## config.mk

```make
export PLATFORM = ihp-sg13g2
export DESIGN_NAME = fetch_unit
export DESIGN_NICKNAME = d
export VERILOG_FILES = /design/src/rtl/fetch_unit.sv
export SDC_FILE = /design/constraint.sdc
export NUM_CORES = 1
export LEC_CHECK = 0
export ABC_AREA = 0
export BUFFER_PORTS_ARGS = -buffer_cell sg13g2_buf_1
export CORE_MARGIN = 22
export CORE_UTILIZATION = 60
export DETAILED_ROUTE_END_ITERATION = 12
export PLACE_DENSITY = 0.83
export SLEW_MARGIN = 30
export SYNTH_ARGS = -nofsm -noshare
export SYNTH_HDL_FRONTEND = slang
export SYNTH_SLANG_ARGS = --single-unit
```

## constraint.sdc

```tcl
create_clock -name clk -period 2.1 [get_ports clk]
set_input_delay 0.21 -clock clk [delete_from_list [all_inputs] [get_ports clk]]
set_output_delay 0.21 -clock clk [all_outputs]
set_load 0.05 [all_outputs]
```

## src/rtl/fetch_unit.sv

```systemverilog
// Instruction fetch stage: credit-limited memory requests, in-order prefetch FIFO, branch redirect.
// Optional feature macro FETCH_STALL_COUNT_EN adds the fd_stall_count starvation counter port.
module fetch_unit #(
  parameter int unsigned DEPTH        = 4,
  parameter logic [31:0] RESET_VECTOR = 32'h0000_0000,
  parameter logic [31:0] NOP_WORD     = 32'hE1A0_0000
) (
  input  logic        clk,
  input  logic        rst_n,
  output logic        mem_req,
  output logic [31:0] mem_addr,
  input  logic        mem_gnt,
  input  logic        mem_rvalid,
  input  logic [31:0] mem_rdata,
  output logic [31:0] fd_instruction,
  output logic [31:0] fd_pc,
  output logic        fd_valid,
  input  logic        de_ready,
  input  logic        de_branch_taken,
  input  logic [31:0] de_branch_target
`ifdef FETCH_STALL_COUNT_EN
  ,
  output logic [31:0] fd_stall_count
`endif
);

  localparam int unsigned   PW      = (DEPTH > 1) ? $clog2(DEPTH) : 1;
  localparam int unsigned   CW      = PW + 1;
  localparam logic [CW-1:0] CNT_ONE = CW'(1'b1);
  localparam logic [PW-1:0] PTR_ONE = PW'(1'b1);
  localparam logic [CW:0]   DEPTH_C = (CW + 1)'(DEPTH);

  typedef enum logic [1:0] {
    S_IDLE  = 2'd0,
    S_FETCH = 2'd1,
    S_DRAIN = 2'd2
  } state_e;

  state_e        state_q, state_d;
  logic [31:0]   addr_q, addr_d;
  logic [31:0]   resp_pc_q, resp_pc_d;
  logic [CW-1:0] out_q, out_d;
  logic [CW-1:0] stale_q, stale_d;
  logic [CW-1:0] count_q, count_d;
  logic [PW-1:0] rd_ptr_q, rd_ptr_d;
  logic [PW-1:0] wr_ptr_q, wr_ptr_d;
  logic          req_q, req_d;
  logic          valid_q, valid_d;
  logic [31:0]   instr_q, instr_d;
  logic [31:0]   pc_q, pc_d;
  logic [31:0]   fifo_data_q [DEPTH];
  logic [31:0]   fifo_pc_q   [DEPTH];

  logic          granted_s;
  logic          push_s;
  logic          pop_s;
  logic [CW-1:0] gnt_inc_s;
  logic [CW-1:0] rsp_dec_s;
  logic [CW-1:0] push_inc_s;
  logic [CW-1:0] pop_dec_s;
  logic [31:0]   head_data_s;
  logic [31:0]   head_pc_s;
  logic [31:0]   target_s;
  logic [1:0]    unused_tgt_s;

  assign target_s     = {de_branch_target[31:2], 2'b00};
  assign unused_tgt_s = de_branch_target[1:0];

  // Next-state: a redirect overrides push/pop; otherwise credit-limited fetch and FIFO update.
  always_comb begin
    state_d   = state_q;
    addr_d    = addr_q;
    resp_pc_d = resp_pc_q;
    stale_d   = stale_q;
    push_s    = 1'b0;
    pop_s     = 1'b0;
    granted_s = req_q & mem_gnt;
    gnt_inc_s = granted_s ? CNT_ONE : '0;
    rsp_dec_s = mem_rvalid ? CNT_ONE : '0;
    out_d     = out_q + gnt_inc_s - rsp_dec_s;

    if (de_branch_taken) begin
      // Everything still in flight becomes stale and must be discarded on return.
      stale_d   = out_d;
      addr_d    = target_s;
      resp_pc_d = target_s;
      state_d   = (out_d != '0) ? S_DRAIN : S_FETCH;
    end else begin
      case (state_q)
        S_IDLE: begin
          state_d = S_FETCH;
        end
        S_FETCH: begin
          addr_d    = granted_s ? (addr_q + 32'd4) : addr_q;
          push_s    = mem_rvalid;
          pop_s     = valid_q & de_ready;
          resp_pc_d = mem_rvalid ? (resp_pc_q + 32'd4) : resp_pc_q;
        end
        S_DRAIN: begin
          stale_d = stale_q - rsp_dec_s;
          state_d = (stale_d == '0) ? S_FETCH : S_DRAIN;
        end
        default: begin
          state_d = S_IDLE;
        end
      endcase
    end

    push_inc_s = push_s ? CNT_ONE : '0;
    pop_dec_s  = pop_s ? CNT_ONE : '0;
    if (de_branch_taken) begin
      rd_ptr_d = '0;
      wr_ptr_d = '0;
      count_d  = '0;
    end else begin
      rd_ptr_d = pop_s ? (rd_ptr_q + PTR_ONE) : rd_ptr_q;
      wr_ptr_d = push_s ? (wr_ptr_q + PTR_ONE) : wr_ptr_q;
      count_d  = count_q + push_inc_s - pop_dec_s;
    end

    req_d = (state_d == S_FETCH) && (({1'b0, count_d} + {1'b0, out_d}) < DEPTH_C);

    // The entry being written this edge is the new head only when the FIFO drains to it.
    if (push_s && (wr_ptr_q == rd_ptr_d)) begin
      head_data_s = mem_rdata;
      head_pc_s   = resp_pc_q;
    end else begin
      head_data_s = fifo_data_q[rd_ptr_d];
      head_pc_s   = fifo_pc_q[rd_ptr_d];
    end
    valid_d = (count_d != '0);
    instr_d = valid_d ? head_data_s : NOP_WORD;
    pc_d    = valid_d ? head_pc_s : 32'h0000_0000;
  end

  // State, counters, FIFO storage and registered outputs.
  always_ff @(posedge clk or negedge rst_n) begin
    if (!rst_n) begin
      state_q   <= S_IDLE;
      addr_q    <= RESET_VECTOR;
      resp_pc_q <= RESET_VECTOR;
      out_q     <= '0;
      stale_q   <= '0;
      count_q   <= '0;
      rd_ptr_q  <= '0;
      wr_ptr_q  <= '0;
      req_q     <= 1'b0;
      valid_q   <= 1'b0;
      instr_q   <= NOP_WORD;
      pc_q      <= 32'h0000_0000;
      for (int i = 0; i < int'(DEPTH); i++) begin
        fifo_data_q[i] <= 32'h0000_0000;
        fifo_pc_q[i]   <= 32'h0000_0000;
      end
    end else begin
      state_q   <= state_d;
      addr_q    <= addr_d;
      resp_pc_q <= resp_pc_d;
      out_q     <= out_d;
      stale_q   <= stale_d;
      count_q   <= count_d;
      rd_ptr_q  <= rd_ptr_d;
      wr_ptr_q  <= wr_ptr_d;
      req_q     <= req_d;
      valid_q   <= valid_d;
      instr_q   <= instr_d;
      pc_q      <= pc_d;
      if (push_s) begin
        fifo_data_q[wr_ptr_q] <= mem_rdata;
        fifo_pc_q[wr_ptr_q]   <= resp_pc_q;
      end
    end
  end

  assign mem_req        = req_q;
  assign mem_addr       = addr_q;
  assign fd_valid       = valid_q;
  assign fd_instruction = instr_q;
  assign fd_pc          = pc_q;

`ifdef FETCH_STALL_COUNT_EN
  logic [31:0] stall_q, stall_d;

  // Saturating count of active cycles in which decode has nothing to consume.
  always_comb begin
    if ((state_q != S_IDLE) && !valid_q && (stall_q != 32'hFFFF_FFFF)) begin
      stall_d = stall_q + 32'd1;
    end else begin
      stall_d = stall_q;
    end
  end

  // Stall counter register.
  always_ff @(posedge clk or negedge rst_n) begin
    if (!rst_n) begin
      stall_q <= 32'h0000_0000;
    end else begin
      stall_q <= stall_d;
    end
  end

  assign fd_stall_count = stall_q;
`endif

endmodule

```

## ihp-sg13g2_excerpts/config.mk

```make
# Some lines of ihp-sg13g2/config.mk
# The design's config.mk overrides what is set with ?=.
export DONT_USE_CELLS += \
sg13g2_lgcp_1 \
sg13g2_sighold \
sg13g2_slgcp_1 \
sg13g2_dfrbp_2
export CORE_MARGIN ?= 17.5
export PLACE_DENSITY ?= 0.65
export MIN_ROUTING_LAYER    ?= Metal2
export MAX_ROUTING_LAYER    ?= Metal5
```

## ihp-sg13g2_excerpts/tech.lef

```lef
# Some lines of ihp-sg13g2/lef/sg13g2_tech.lef
LAYER Metal1
  TYPE ROUTING ;
  DIRECTION HORIZONTAL ;
  PITCH 0.42 ;
  WIDTH 0.16 ;
END Metal1
LAYER Metal2
  TYPE ROUTING ;
  DIRECTION VERTICAL ;
  PITCH 0.48 ;
  WIDTH 0.20 ;
END Metal2
LAYER Metal3
  TYPE ROUTING ;
  DIRECTION HORIZONTAL ;
  PITCH 0.42 ;
  WIDTH 0.20 ;
END Metal3
LAYER Metal4
  TYPE ROUTING ;
  DIRECTION VERTICAL ;
  PITCH 0.48 ;
  WIDTH 0.20 ;
END Metal4
LAYER Metal5
  TYPE ROUTING ;
  DIRECTION HORIZONTAL ;
  PITCH 0.42 ;
  WIDTH 0.20 ;
END Metal5
# Some lines of ihp-sg13g2/lef/sg13g2_stdcell.lef
SITE CoreSite
  CLASS CORE ;
  SIZE 0.48 BY 3.78 ;
END CoreSite
```

## ihp-sg13g2_excerpts/setRC.tcl

```tcl
# Some lines of ihp-sg13g2/setRC.tcl
# Resistance in kohm and capacitance in pF, per um of wire. Final timing uses extracted values instead.
set_layer_rc -layer Metal2 -resistance 2.53519E-03 -capacitance 1.69121E-04
set_layer_rc -layer Metal3 -resistance 1.54329E-03 -capacitance 1.82832E-04
set_layer_rc -layer Metal4 -resistance 6.31424E-04 -capacitance 1.66454E-04
set_layer_rc -layer Metal5 -resistance 6.84051E-04 -capacitance 8.57431E-05
set_wire_rc -signal -resistance 2.07259E-03 -capacitance 1.73072E-04
set_wire_rc -clock -resistance 2.48603E-03 -capacitance 1.44812E-04
```

## ihp-sg13g2_excerpts/cells.lib

```liberty
/* Parts of the Liberty data used for synthesis and timing (excerpt, values as in the source).
   Cells: for some kinds of gate, the type with the most total area after synthesis of run 1. It
   also covers part of the worst setup path after layout of run 1. Delay tables are given for some
   arcs of that path, cut to the rows and columns near its slews and loads. Further tables are
   examples, with their first few index points only. Other cells, attributes and tables are omitted.
   */
/* ihp-sg13g2/lib/sg13g2_stdcell_typ_1p20V_25C.lib */
library (sg13g2_stdcell_typ_1p20V_25C) {
  delay_model : table_lookup;
  capacitive_load_unit (1,pf);
  leakage_power_unit : "1pW";
  time_unit : "1ns";
  voltage_unit : "1V";
  nom_temperature : 25;
  nom_voltage : 1.2;
  operating_conditions (sg13g2_stdcell_typ_1p20V_25C) {
    process : 1;
    temperature : 25;
    voltage : 1.2;
  }
  power_lut_template (POWER_7x7ds1) {
    variable_1 : input_transition_time;
    variable_2 : total_output_net_capacitance;
  }
  lu_table_template (TIMING_DELAY_7x7ds1) {
    variable_1 : input_net_transition;
    variable_2 : total_output_net_capacitance;
  }
  power_lut_template (passive_POWER_7x1ds1) {
    variable_1 : input_transition_time;
  }
  cell (sg13g2_a21oi_2) {
    area : 14.5152;
    pin (Y) {
      direction : "output";
      function : "!((A1*A2)+B1)";
      max_capacitance : 0.6;
      timing () {
        related_pin : "A2";
        timing_sense : negative_unate;
        timing_type : combinational;
        cell_fall (TIMING_DELAY_7x7ds1) {
          index_1 ("0.0186, 0.0966");
          index_2 ("0.001, 0.0468");
          values ( \
            "0.0407251, 0.137925", \
            "0.0687005, 0.175312" \
          );
        }
      }
    }
    pin (A1) {
      direction : "input";
      capacitance : 0.00581304;
    }
    pin (A2) {
      direction : "input";
      capacitance : 0.00608028;
    }
    pin (B1) {
      direction : "input";
      capacitance : 0.00564011;
    }
  }
  cell (sg13g2_a221oi_1) {
    area : 14.5152;
    cell_leakage_power : 157.856;
    pin (Y) {
      direction : "output";
      function : "!((A1*A2)+(B1*B2)+C1)";
      max_capacitance : 0.3;
    }
    pin (A1) {
      direction : "input";
      capacitance : 0.00296655;
    }
    pin (A2) {
      direction : "input";
      capacitance : 0.00300247;
    }
    pin (B1) {
      direction : "input";
      capacitance : 0.00292453;
    }
    pin (B2) {
      direction : "input";
      capacitance : 0.00302059;
    }
    pin (C1) {
      direction : "input";
      capacitance : 0.0028559;
    }
  }
  cell (sg13g2_and4_1) {
    area : 14.5152;
    cell_leakage_power : 151.909;
    pin (X) {
      direction : "output";
      function : "(A*B*C*D)";
      max_capacitance : 0.3;
    }
    pin (A) {
      direction : "input";
      capacitance : 0.00236977;
    }
    pin (B) {
      direction : "input";
      capacitance : 0.00249579;
    }
    pin (C) {
      direction : "input";
      capacitance : 0.00249119;
    }
    pin (D) {
      direction : "input";
      capacitance : 0.00249915;
    }
  }
  cell (sg13g2_buf_4) {
    area : 14.5152;
    pin (X) {
      direction : "output";
      function : "A";
      max_capacitance : 1.2;
      timing () {
        related_pin : "A";
        timing_sense : positive_unate;
        timing_type : combinational;
        cell_rise (TIMING_DELAY_7x7ds1) {
          index_1 ("0.174, 0.3294");
          index_2 ("0.001, 0.0936");
          values ( \
            "0.142069, 0.221334", \
            "0.186016, 0.270647" \
          );
        }
      }
    }
    pin (A) {
      direction : "input";
      capacitance : 0.00370215;
    }
  }
  cell (sg13g2_dfrbpq_1) {
    area : 48.9888;
    cell_leakage_power : 510.516;
    pin (Q) {
      direction : "output";
      function : "IQ";
      max_capacitance : 0.3;
    }
    pin (CLK) {
      direction : "input";
      capacitance : 0.00276968;
      internal_power () {
        rise_power (passive_POWER_7x1ds1) {
          index_1 ("0.0186, 0.0966, 0.174");
          values ( \
            "0.0110468, 0.0106605, 0.0106869" \
          );
        }
      }
    }
    pin (D) {
      direction : "input";
      capacitance : 0.00141962;
    }
    pin (RESET_B) {
      direction : "input";
      capacitance : 0.00508666;
    }
    ff (IQ,IQN) {
      clear : "RESET_B'";
      clocked_on : "CLK";
      next_state : "D";
    }
  }
  cell (sg13g2_mux2_1) {
    area : 18.144;
    cell_leakage_power : 246.339;
    pin (X) {
      direction : "output";
      function : "(!S*A0)+(S*A1)";
      max_capacitance : 0.3;
      internal_power () {
        related_pin : "S";
        rise_power (POWER_7x7ds1) {
          index_1 ("0.0186, 0.0966, 0.174");
          index_2 ("0.001, 0.0234, 0.039");
          values ( \
            "0.00907677, 0.00945737, 0.00948487", \
            "0.00898543, 0.00934673, 0.00940513", \
            "0.00895423, 0.00924473, 0.00930633" \
          );
        }
      }
    }
    pin (A0) {
      direction : "input";
      capacitance : 0.00278055;
    }
    pin (A1) {
      direction : "input";
      capacitance : 0.00288461;
    }
    pin (S) {
      direction : "input";
      capacitance : 0.00505031;
    }
  }
  cell (sg13g2_nand3_1) {
    area : 9.072;
    pin (Y) {
      direction : "output";
      function : "!(A*B*C)";
      max_capacitance : 0.3;
      timing () {
        related_pin : "B";
        timing_sense : negative_unate;
        timing_type : combinational;
        cell_fall (TIMING_DELAY_7x7ds1) {
          index_1 ("0.0186, 0.0966");
          index_2 ("0.001, 0.0234");
          values ( \
            "0.0533148, 0.188643", \
            "0.0793009, 0.223065" \
          );
        }
      }
    }
    pin (A) {
      direction : "input";
      capacitance : 0.00287977;
    }
    pin (B) {
      direction : "input";
      capacitance : 0.00300949;
    }
    pin (C) {
      direction : "input";
      capacitance : 0.00297917;
    }
  }
  cell (sg13g2_nor2b_2) {
    area : 12.7008;
    pin (Y) {
      direction : "output";
      function : "!(A+!B_N)";
      max_capacitance : 0.6;
      timing () {
        related_pin : "B_N";
        timing_sense : positive_unate;
        timing_type : combinational;
        cell_rise (TIMING_DELAY_7x7ds1) {
          index_1 ("0.0186, 0.0966, 0.174, 0.3294");
          index_2 ("0.001, 0.0468");
          values ( \
            "0.0785573, 0.213982", \
            "0.116584, 0.252127", \
            "0.14183, 0.278166", \
            "0.178896, 0.316831" \
          );
        }
      }
    }
    pin (A) {
      direction : "input";
      capacitance : 0.00567165;
    }
    pin (B_N) {
      direction : "input";
      capacitance : 0.00268047;
    }
  }
  cell (sg13g2_or3_1) {
    area : 12.7008;
    pin (X) {
      direction : "output";
      function : "(A+B+C)";
      max_capacitance : 0.3;
      timing () {
        related_pin : "A";
        timing_sense : positive_unate;
        timing_type : combinational;
        cell_rise (TIMING_DELAY_7x7ds1) {
          index_1 ("0.0966, 0.174, 0.3294");
          index_2 ("0.001, 0.0234, 0.039");
          values ( \
            "0.105442, 0.173477, 0.217147", \
            "0.133239, 0.202366, 0.245998", \
            "0.174046, 0.245745, 0.289029" \
          );
        }
      }
    }
    pin (A) {
      direction : "input";
      capacitance : 0.00259423;
    }
    pin (B) {
      direction : "input";
      capacitance : 0.00252763;
    }
    pin (C) {
      direction : "input";
      capacitance : 0.00240308;
    }
  }
}
```

# Cells and area after synthesis of run 1, for the excerpt's cell types
[synth_cell_usage]
columns = ["cell_type", "count", "area_um2"]
rows = [
  ["dfrbpq_1", 387, 18958.7],
  ["mux2_1", 290, 5261.8],
  ["a221oi_1", 65, 943.5],
  ["and4_1", 65, 943.5],
  ["a21oi_2", 56, 812.9],
  ["nand3_1", 86, 780.2],
  ["or3_1", 61, 774.7],
  ["buf_4", 28, 406.4],
  ["nor2b_2", 1, 12.7],
  ["types not in the excerpt (30)", 663, 7039.8],
  ["total", 1702, 35934.1],
]

# Worst setup path after layout of run 1, arc by arc
# With extracted wires. A load is pins plus wire; the timer also models wire resistance, so a delay can differ from the table's value at that load.
[layout_launch]
path_type = "reg-to-reg"
launch_clock_arrival_ns = 0.3363
[layout_path_arcs]
columns = ["cell_type", "arc", "edges", "input_wire_delay_ns", "in_slew_ns", "load_cap_pF", "cell_delay_ns", "t_out_ns"]
rows = [
  ["dfrbpq_1", "CLK to Q", "rise to rise", 0.0000, 0.0269, 0.0262, 0.2334, 0.5697],
  ["nor2b_2", "B_N to Y", "rise to rise", 0.0002, 0.1122, 0.0278, 0.2009, 0.7708],
  ["buf_1", "A to X", "rise to rise", 0.0005, 0.1338, 0.0181, 0.1438, 0.9150],
  ["nand3_1", "B to Y", "rise to fall", 0.0001, 0.0828, 0.0146, 0.1610, 1.0762],
  ["mux2_1", "S to X", "fall to fall", 0.0002, 0.1506, 0.0045, 0.1646, 1.2410],
  ["a221oi_1", "C1 to Y", "fall to rise", 0.0000, 0.0392, 0.0104, 0.1390, 1.3800],
  ["buf_4", "A to X", "rise to rise", 0.0001, 0.1914, 0.0596, 0.1958, 1.5758],
  ["buf_1", "A to X", "rise to rise", 0.0036, 0.0789, 0.0375, 0.1803, 1.7597],
  ["buf_2", "A to X", "rise to rise", 0.0012, 0.1582, 0.0573, 0.1993, 1.9602],
  ["or3_1", "A to X", "rise to rise", 0.0005, 0.1240, 0.0084, 0.1377, 2.0985],
  ["a21oi_2", "A2 to Y", "rise to fall", 0.0001, 0.0467, 0.0023, 0.0536, 2.1522],
]
[layout_capture]
arrival_time_ns = 2.1523
required_time_ns = 2.3093
path_slack_ns = 0.1570

==> out/results.ini, run 1 <==
[setup_path]
required_ns = 2.31
ff2ff_setup_slack_ns = 0.16
worstSetupStartpointType = register
worst_ep_arrival_time_ns = 2.15
crit_chain = nor2b_2 > buf_1 > nand3_1 > mux2_1 > a221oi_1 > buf_4 > buf_1 > buf_2 > or3_1 > a21oi_2
endpoint_kind = register
cpPeakStageDelay_ns = 0.23
cp_num_buf_inv = 4
setup.worst_path.class = reg -> reg
crit_fanout = 8
critPathLaunch = state_q[0]
cp.depth = 10
reg2reg_from = state_q[0]
worst-r2r-cell-count = 10
crit_family = buffers and inverters
worst_r2r_endpoint = fd_pc[20]
critPathMostFrequentCell = buf_1
cpMaxStageDelayCell = dfrbpq_1

[cells_and_area]
drive_gt1_share_pct = 12.0
final_cell_mix = buf_1 (427), dfrbpq_1 (387), mux2_1 (290), nand3_1 (86), o21ai_1 (69)
final_common_cell = buf_1
area_growth_pct = 11.1
num-fill-cells = 2497
nets = 2089
antennaDiodeCount = 0
final_util_pct = 67.6
seqCellArea_mm2 = 0.0190
multi_input_area_mm2 = 0.0142

[job]
max_cap_violations = 0

[power_and_ir_drop]
power.density_mw_per_mm2 = 596
vdd.ir_drop.worst_v = 0.0101
p_leak_nw = 1510

[sta]
max-slew-margin-rel_pct = 85.3
skew_ns = 0.0116
tns_ns = 0
hold_violations = 0
drv_fanout = 0
fin_crit_ns = 1.94
fmax_mhz = 515
rsz0062_at_grt = no
worstMarginPinSlew_ns = 0.369
fin_crit_sh_pct = 92.5
finalSetupViolCount = 0
slew_violations = 0
worst_slack_ns = 0.157
holdWs_ns = 0.0653

[global_routing]
grt.busiest_layer = Metal2
grtUsagemetal4_pct = 0.298
grt_overflow_total = 0
grt_pass1_vias = 15000
grt_use_metal3_pct = 17.0
gr-usage-all-layers_pct = 10.7
grt_use_metal2_pct = 26.5
grt_max_degree = 9
grt_pass1_wl_um = 108000
antenna_found_initial = 0

[yosys]
yosysWarningCount = 1
synth_cell_types = 39
avgSynthCellArea_um2 = 21.1
ys_ff_latch = 387
syn_inst = 1702
synth_area_mm2 = 0.0359
ys_seq_area_share_pct = 52.8

[place]
dp_slack_ns = 0.213
dp_hpwl_um = 51600
place_congestion = 0.545
io_buffers = 161

[die]
pin_count = 168
die_y_um = 289
die_width_um = 289
dieArea_mm2 = 0.0834
nWellTaps = 0
num_rows = 64
core_mm2 = 0.0591
start_util_pct = 60.8

[route]
drc = 0
drtAntennaViolNets = 0
drt_iter0_markers = 763
wirelength_um = 69500
wire_per_inst_um = 34.3
drt_first_pass_iters = 5
vias = 14300
via_per_inst = 7.07

[clocking]
cts_tree = built
cts_buffers = 58
cts_setup_buffers = 0
cts_buffer_depth = 3
cts-root-buf = buf_8
cts_htree_levels = 3
cts_hold_buf = 0
clkSlewWorstSetupHoldPaths_ns = 0.03
cts_resized = 0
cts_sinks = 387
clk_latency_ns = 0.34

[worst_hold_path]
hold_depth = 3
hold_path_class = in -> reg
min_from = de_branch_target[15]
hold-path-endpoint = mem_addr[15]

[status]
outcome = complete, no violations

[where the power goes]
group          internal [mW]  switching [mW]
Clock                   4.23            2.15
Sequential              12.5           0.746
Combinational           1.88            2.29
Total                   18.6            5.18
[synthesized netlist by cell type, drive strengths merged]
master	number	share of area, %
a21o	6	0.21
a21oi	102	3.4
a221oi	65	2.6
a22oi	2	0.060
and2	15	0.38
and3	68	2.4
and4	65	2.6
buf	229	7.3
dfrbpq	387	53
inv	22	0.35
mux2	290	15
nand2	93	2.5
nand2b	4	0.12
nand3	86	2.2
nand3b	1	0.035
nand4	17	0.52
nor2	29	0.59
nor2b	6	0.16
nor3	12	0.32
nor4	6	0.30
o21ai	69	1.7
or2	4	0.10
or3	61	2.2
or4	1	0.040
tielo	1	0.020
xnor2	37	1.5
xor2	24	0.97
[how the worst max path moves through the flow]
stage	end	slack (ns)
2_1_floorplan	fd_pc[23]	0.58
3_3_place_gp	fd_pc[22]	0.22
3_5_place_dp	fd_pc[22]	0.21
4_1_cts	fd_pc[20]	0.22
5_1_grt	fd_pc[20]	0.05
6_report	fd_pc[20]	0.16
[per-stage QoR]
step           cells  total power, mW  area [µm²]
2_1_floorplan   1705             16.4       36000
3_3_place_gp    1959             17.2       37100
3_5_place_dp    1959             17.4       37100
4_1_cts         2025             23.8       39900
5_1_grt         2025             24.5       39900
6_report        2025             23.8       39900
[layer usage]
| metal | vias up | wire length (µm) |
|---|---|---|
| Metal1 | 7025 | - |
| Metal2 | 6861 | 36000 |
| Metal3 | 426 | 31000 |
| Metal4 | 2 | 2450 |
| Metal5 | - | 11 |
[flip-flops by register name, indices dropped and copies added (netlist names)]
signal,cells
fifo_pc_q,120
mem_req,1
stale_q,3
out_q,3
fd_valid,1
wr_ptr_q,2
fd_instruction,32
mem_addr,30
fd_pc,30
count_q,3
fifo_data_q,128
rd_ptr_q,2
state_q,2
resp_pc_q,30
[final cells by class]
cell class                 instances  share of cell area, %
timing repair buffer             483                   9.55
clock buffer                      66                   7.01
tie                                4                 0.0727
multi-input combinational       1063                   35.6
sequential                       387                   47.5
inverter                          22                  0.318
[tightest hold or removal path: stages]
cell,delay [ns]
buf_1,0.07
inv_1,0.03
a21oi_1,0.05
[kinds of logic (layout without fill, tap and decap cells)]
logic type	after synthesis	count (layout)	synth area share, %
compound gates	244	244	8.06
xor+xnor	61	61	2.46
buf+inv	251	571	7.68
flops	387	387	52.8
mux	290	290	14.6
other cells	1	4	0.0202
simple gates	468	468	14.4
Power figures use the tool's default switching activity.
==> run 2, diff against run 1 <==
--- a/config.mk
+++ b/config.mk
@@ -7,10 +7,13 @@
 export LEC_CHECK = 0
 export ABC_AREA = 0
 export BUFFER_PORTS_ARGS = -buffer_cell sg13g2_buf_1
+export CELL_PAD_IN_SITES_DETAIL_PLACEMENT = 1
+export CELL_PAD_IN_SITES_GLOBAL_PLACEMENT = 2
 export CORE_MARGIN = 22
-export CORE_UTILIZATION = 60
+export CORE_UTILIZATION = 43
 export DETAILED_ROUTE_END_ITERATION = 12
-export PLACE_DENSITY = 0.83
+export PLACE_DENSITY_LB_ADDON = 0.1
+export RECOVER_POWER = 25
 export SLEW_MARGIN = 30
 export SYNTH_ARGS = -nofsm -noshare
 export SYNTH_HDL_FRONTEND = slang
==> out/results.ini, run 2 (synthesized netlist as in run 1, its figures left out) <==
[cells_and_area]
drive_gt1_share_pct = 12.6
final_cell_mix = buf_1 (423), dfrbpq_1 (387), mux2_1 (290), nand3_1 (86), o21ai_1 (69)
seqCellArea_mm2 = 0.0190
antennaDiodeCount = 0
nets = 2097
num-fill-cells = 5160
largest_register_ffs = 128
area_growth_pct = 12.1
top_register = fifo_data_q
multi_input_area_mm2 = 0.0142
final_common_cell = buf_1

[power_and_ir_drop]
p_clk_share_pct = 28.3
switching_power_mw = 5.24
p_seq_share_pct = 54.5
p_leak_nw = 2780
vdd.ir_drop.worst_v = 0.00675
power_frac_comb_pct = 17.3
internal-power_mw = 19.0
netSwitchingFraction_pct = 21.6
total_power_mw = 24.2
power.density_mw_per_mm2 = 601

[setup_path]
setup.worst_path.class = reg -> reg
crit_chain = nor2b_2 > nand4_1 > or3_1 > a221oi_1 > buf_8 > buf_4 > buf_1 > or3_1 > a21oi_2
cpMaxStageDelayCell = dfrbpq_1
worst_ep_arrival_time_ns = 2.04
crit_fanout = 8
required_ns = 2.26
cpPeakStageDelay_ns = 0.24
endpoint_kind = register
worstSetupStartpointType = register
critPathMostFrequentCell = or3_1

[clocking]
cts_resized = 0
clk_latency_ns = 0.29
cts_buffers = 58
cts_htree_levels = 3
cts_hold_buf = 0
cts-root-buf = buf_16
cts_tree = built
cts_buffer_depth = 3
clkSlewWorstSetupHoldPaths_ns = 0.02
cts_sinks = 387
cts_setup_buffers = 0

[sta]
rsz0062_at_grt = no
holdWs_ns = 0.113
hold_violations = 0
drv_fanout = 0
fin_crit_ns = 1.89
max-slew-margin-rel_pct = 86.1
tns_ns = 0
worstMarginPinSlew_ns = 0.348
finalSetupViolCount = 0
slew_violations = 0
fin_crit_sh_pct = 89.8
skew_ns = 0.00578
fmax_mhz = 530

[route]
drt_first_pass_iters = 5
drc = 0
wirelength_um = 76000
drtAntennaViolNets = 0
vias = 13800
drt_iter0_markers = 561
via_per_inst = 6.78
wire_per_inst_um = 37.4

[die]
nWellTaps = 0
die_y_um = 333
num_rows = 76
die_width_um = 333
start_util_pct = 43.3
pin_count = 168
dieArea_mm2 = 0.111
core_mm2 = 0.0830

[worst_hold_path]
hold_path_class = in -> reg

[global_routing]
grt_overflow_total = 0
gr-usage-all-layers_pct = 8.93
grt_pass1_vias = 15500
grt_max_degree = 9
grt_pass1_wl_um = 117000
antenna_found_initial = 1

[job]
max_cap_violations = 0

[place]
dp_hpwl_um = 57400
io_buffers = 161
place_congestion = 0.518

[status]
outcome = complete, no violations

[run 2: worst paths after layout]
path | slack, ns | from | end | depth (start not counted)
setup / recovery | 0.21 | state_q[0] | fd_instruction[19] | 9
hold / removal | 0.11 | de_branch_target[15] | mem_addr[15] | 3
max in group asynchronous | 0.88 | rst_n | fifo_data_q[115] | 4
min in group asynchronous | 0.57 | rst_n | fifo_pc_q[12] | 2
setup reg to reg | 0.21 | state_q[0] | fd_instruction[19] | 9
hold reg to reg | 0.30 | wr_ptr_q[0] | wr_ptr_q[1] | 2
[run 2: critical path: cells and delay by family (launching register included)]
family / cells / cell delay (ns)
AND/OR/NAND/NOR: 4 / 0.78
AO/OA/AOI/OAI: 2 / 0.24
flip-flops: 1 / 0.24
buffers and inverters: 3 / 0.50
[run 2: final cells by class]
class	instances	area share, %
flip-flops and latches	387	47.1
inverters	22	0.315
multi-input cells	1063	35.3
tie cells	4	0.0721
clock buffers	66	7.43
repair buffers	491	9.84
[run 2: per-layer routing]
layer	vias up	global-route usage, %	wire length (µm)
Metal3	130	15.2	35900
Metal4	2	0.165	1080
Metal5	-	0	14
Metal1	7057	-	-
Metal2	6589	20.9	39100
[run 2: power groups by stage]
stage / logic (mW) / registers, mW / clock network (mW)
3_3_place_gp: 4.18 / 13.2 / 0
5_1_grt: 4.61 / 13.3 / 7.20
2_1_floorplan: 2.94 / 13.5 / 0
3_5_place_dp: 4.24 / 13.3 / 0
6_report: 4.19 / 13.2 / 6.84
4_1_cts: 4.27 / 13.2 / 6.93
[run 2: per-stage QoR]
| step | cells | cell area, µm² | setup WS [ns] | util, % |
|---|---|---|---|---|
| finish | 2033 | 40300 | 0.214 | 48.5 |
| global route | 2033 | 40300 | 0.0757 | 48.5 |
| CTS | 2033 | 40400 | 0.194 | 48.6 |
| detailed placement | 1967 | 37400 | 0.144 | 45.0 |
| global placement | 1967 | 37400 | 0.157 | 45.0 |
| floorplan | 1705 | 36000 | 0.580 | - |
==> run 3, diff against run 2 <==
--- a/config.mk
+++ b/config.mk
@@ -10,7 +10,7 @@
 export CELL_PAD_IN_SITES_DETAIL_PLACEMENT = 1
 export CELL_PAD_IN_SITES_GLOBAL_PLACEMENT = 2
 export CORE_MARGIN = 22
-export CORE_UTILIZATION = 43
+export CORE_UTILIZATION = 47
 export DETAILED_ROUTE_END_ITERATION = 12
 export PLACE_DENSITY_LB_ADDON = 0.1
 export RECOVER_POWER = 25
==> constraint.sdc (replaced) <==
create_clock -name clk -period 2.4 [get_ports clk]
set_input_delay 0.24 -clock clk [delete_from_list [all_inputs] [get_ports clk]]
set_output_delay 0.24 -clock clk [all_outputs]
set_load 0.05 [all_outputs]
==> out/results.ini, run 3 (synthesized netlist as in run 1, its figures left out) <==
[cells_and_area]
final_common_cell = buf_1
seqCellArea_mm2 = 0.0190
multi_input_area_mm2 = 0.0142
final_cell_mix = buf_1 (432), dfrbpq_1 (387), mux2_1 (290), nand3_1 (86), o21ai_1 (69)
nets = 2080
drive_gt1_share_pct = 11.4
largest_register_ffs = 128
top_register = fifo_data_q
antennaDiodeCount = 0
area_growth_pct = 10.7
num-fill-cells = 4578
fin_area_mm2 = 0.0398
final_util_pct = 53.0

[setup_path]
worst_r2r_endpoint = fd_pc[31]
crit_end = fd_pc[31]
ff2ff_setup_slack_ns = 0.32
worst-r2r-cell-count = 11
worstSetupStartpointType = register
cpPeakStageDelay_ns = 0.25
crit_chain = nor2b_2 > buf_1 > a21oi_1 > or3_1 > a221oi_1 > buf_8 > buf_2 > buf_1 > buf_1 > or3_1 > a21oi_1
worst_ep_arrival_time_ns = 2.29
critPathLaunch = state_q[0]
cpMaxStageDelayCell = buf_1
cp.depth = 11
required_ns = 2.61
cp_num_buf_inv = 5
crit_fanout = 8
crit_family = buffers and inverters
setup.worst_path.class = reg -> reg
reg2reg_from = state_q[0]
critPathMostFrequentCell = buf_1
endpoint_kind = register

[sta]
drv_fanout = 0
fin_crit_ns = 2.08
worstMarginPinSlew_ns = 0.526
max-slew-margin-rel_pct = 79.0
slew_violations = 0
tns_ns = 0
fin_crit_sh_pct = 86.8
hold_violations = 0
fmax_mhz = 480
rsz0062_at_grt = no
skew_ns = 0.0113
finalSetupViolCount = 0

[clocking]
cts_setup_buffers = 0
clkSlewWorstSetupHoldPaths_ns = 0.03
cts_hold_buf = 0
cts_resized = 0
cts-root-buf = buf_8
clk_latency_ns = 0.35
cts_htree_levels = 3
cts_buffer_depth = 3
cts_tree = built
cts_buffers = 58
cts_sinks = 387

[die]
dieArea_mm2 = 0.103
die_width_um = 321
die_y_um = 321
nWellTaps = 0
num_rows = 72
start_util_pct = 47.8
pin_count = 168
core_mm2 = 0.0751

[route]
via_per_inst = 6.81
drt_iter0_markers = 602
wl_metal3_um = 33900
drtAntennaViolNets = 0
metal2_length_um = 38600
dr_wl_metal4_um = 892
wirelength_um = 73400
vias = 13700
drc = 0
top_layer_used = Metal5
wire_per_inst_um = 36.4
drt_first_pass_iters = 4

[global_routing]
antenna_found_initial = 0
gr-usage-all-layers_pct = 9.30
grt_pass1_vias = 15400
grt_pass1_wl_um = 114000
grt_overflow_total = 0
grt_max_degree = 9

[power_and_ir_drop]
power.density_mw_per_mm2 = 523
total_power_mw = 20.8
vdd.ir_drop.worst_v = 0.00949
p_leak_nw = 2300

[place]
place_congestion = 0.512
postPlaceCellArea_mm2 = 0.0370
io_buffers = 161
dp_hpwl_um = 55200

[worst_hold_path]
hold_path_class = in -> reg

[job]
max_cap_violations = 0

[status]
outcome = complete, no violations

-- run 3: cell types whose count changed in the layout (fill, tap and decap cells not counted) --
| cell | previous run | this run |
|---|---|---|
| buf_4 | 11 | 7 |
| buf_8 | 15 | 16 |
| buf_1 | 423 | 432 |
| buf_2 | 42 | 28 |
| buf_16 | 66 | 57 |
-- run 3: final cells by class --
type                            instances  share of cell area [%]
Sequential cell                       387                    47.7
Tie cell                                4                  0.0730
Clock buffer                           66                    7.03
Timing Repair Buffer                  474                    9.19
Multi-Input combinational cell       1063                    35.7
Inverter                               22                   0.319
-- run 3: worst min-delay path by stage --
stage	start	endpoint	slack, ns	cells after the start
CTS	de_branch_target[15]	mem_addr[15]	0.04	3
finish	de_branch_target[15]	mem_addr[15]	0.07	3
floorplan	fifo_data_q[95]	fifo_data_q[95]	0.28	2
global placement	wr_ptr_q[0]	wr_ptr_q[1]	0.30	2
detailed placement	wr_ptr_q[0]	wr_ptr_q[1]	0.30	2
global route	de_branch_target[29]	resp_pc_q[29]	0.05	2
-- run 3: per-layer routing --
layer   track usage [%]  up-vias
Metal1                -     7027
Metal2             22.5     6563
Metal3             15.4      145
Metal4                0        2
Metal5                0        -
-- run 3: worst register-to-register path, stage by stage, from the launching register on --
cell and delay (ns):
dfrbpq_1 0.23, nor2b_2 0.17, buf_1 0.16, a21oi_1 0.10
or3_1 0.17, a221oi_1 0.20, buf_8 0.15, buf_2 0.09
buf_1 0.20, buf_1 0.25, or3_1 0.15, a21oi_1 0.09
-- run 3: through the flow --
step,setup slack (ns),std cells,hold slack (ns)
finish,0.317,2016,0.0740
detailed placement,0.150,1950,0.301
global route,0.177,2016,0.0508
CTS,0.329,2016,0.0407
global placement,0.291,1949,0.298
floorplan,0.880,1705,0.280
-- run 3: report_power, final --
| part | total [mW] | switching (mW) | internal (mW) |
|---|---|---|---|
| clock | 5.64 | 1.94 | 3.70 |
| sequential | 11.6 | 0.637 | 10.9 |
| combinational | 3.60 | 1.96 | 1.64 |
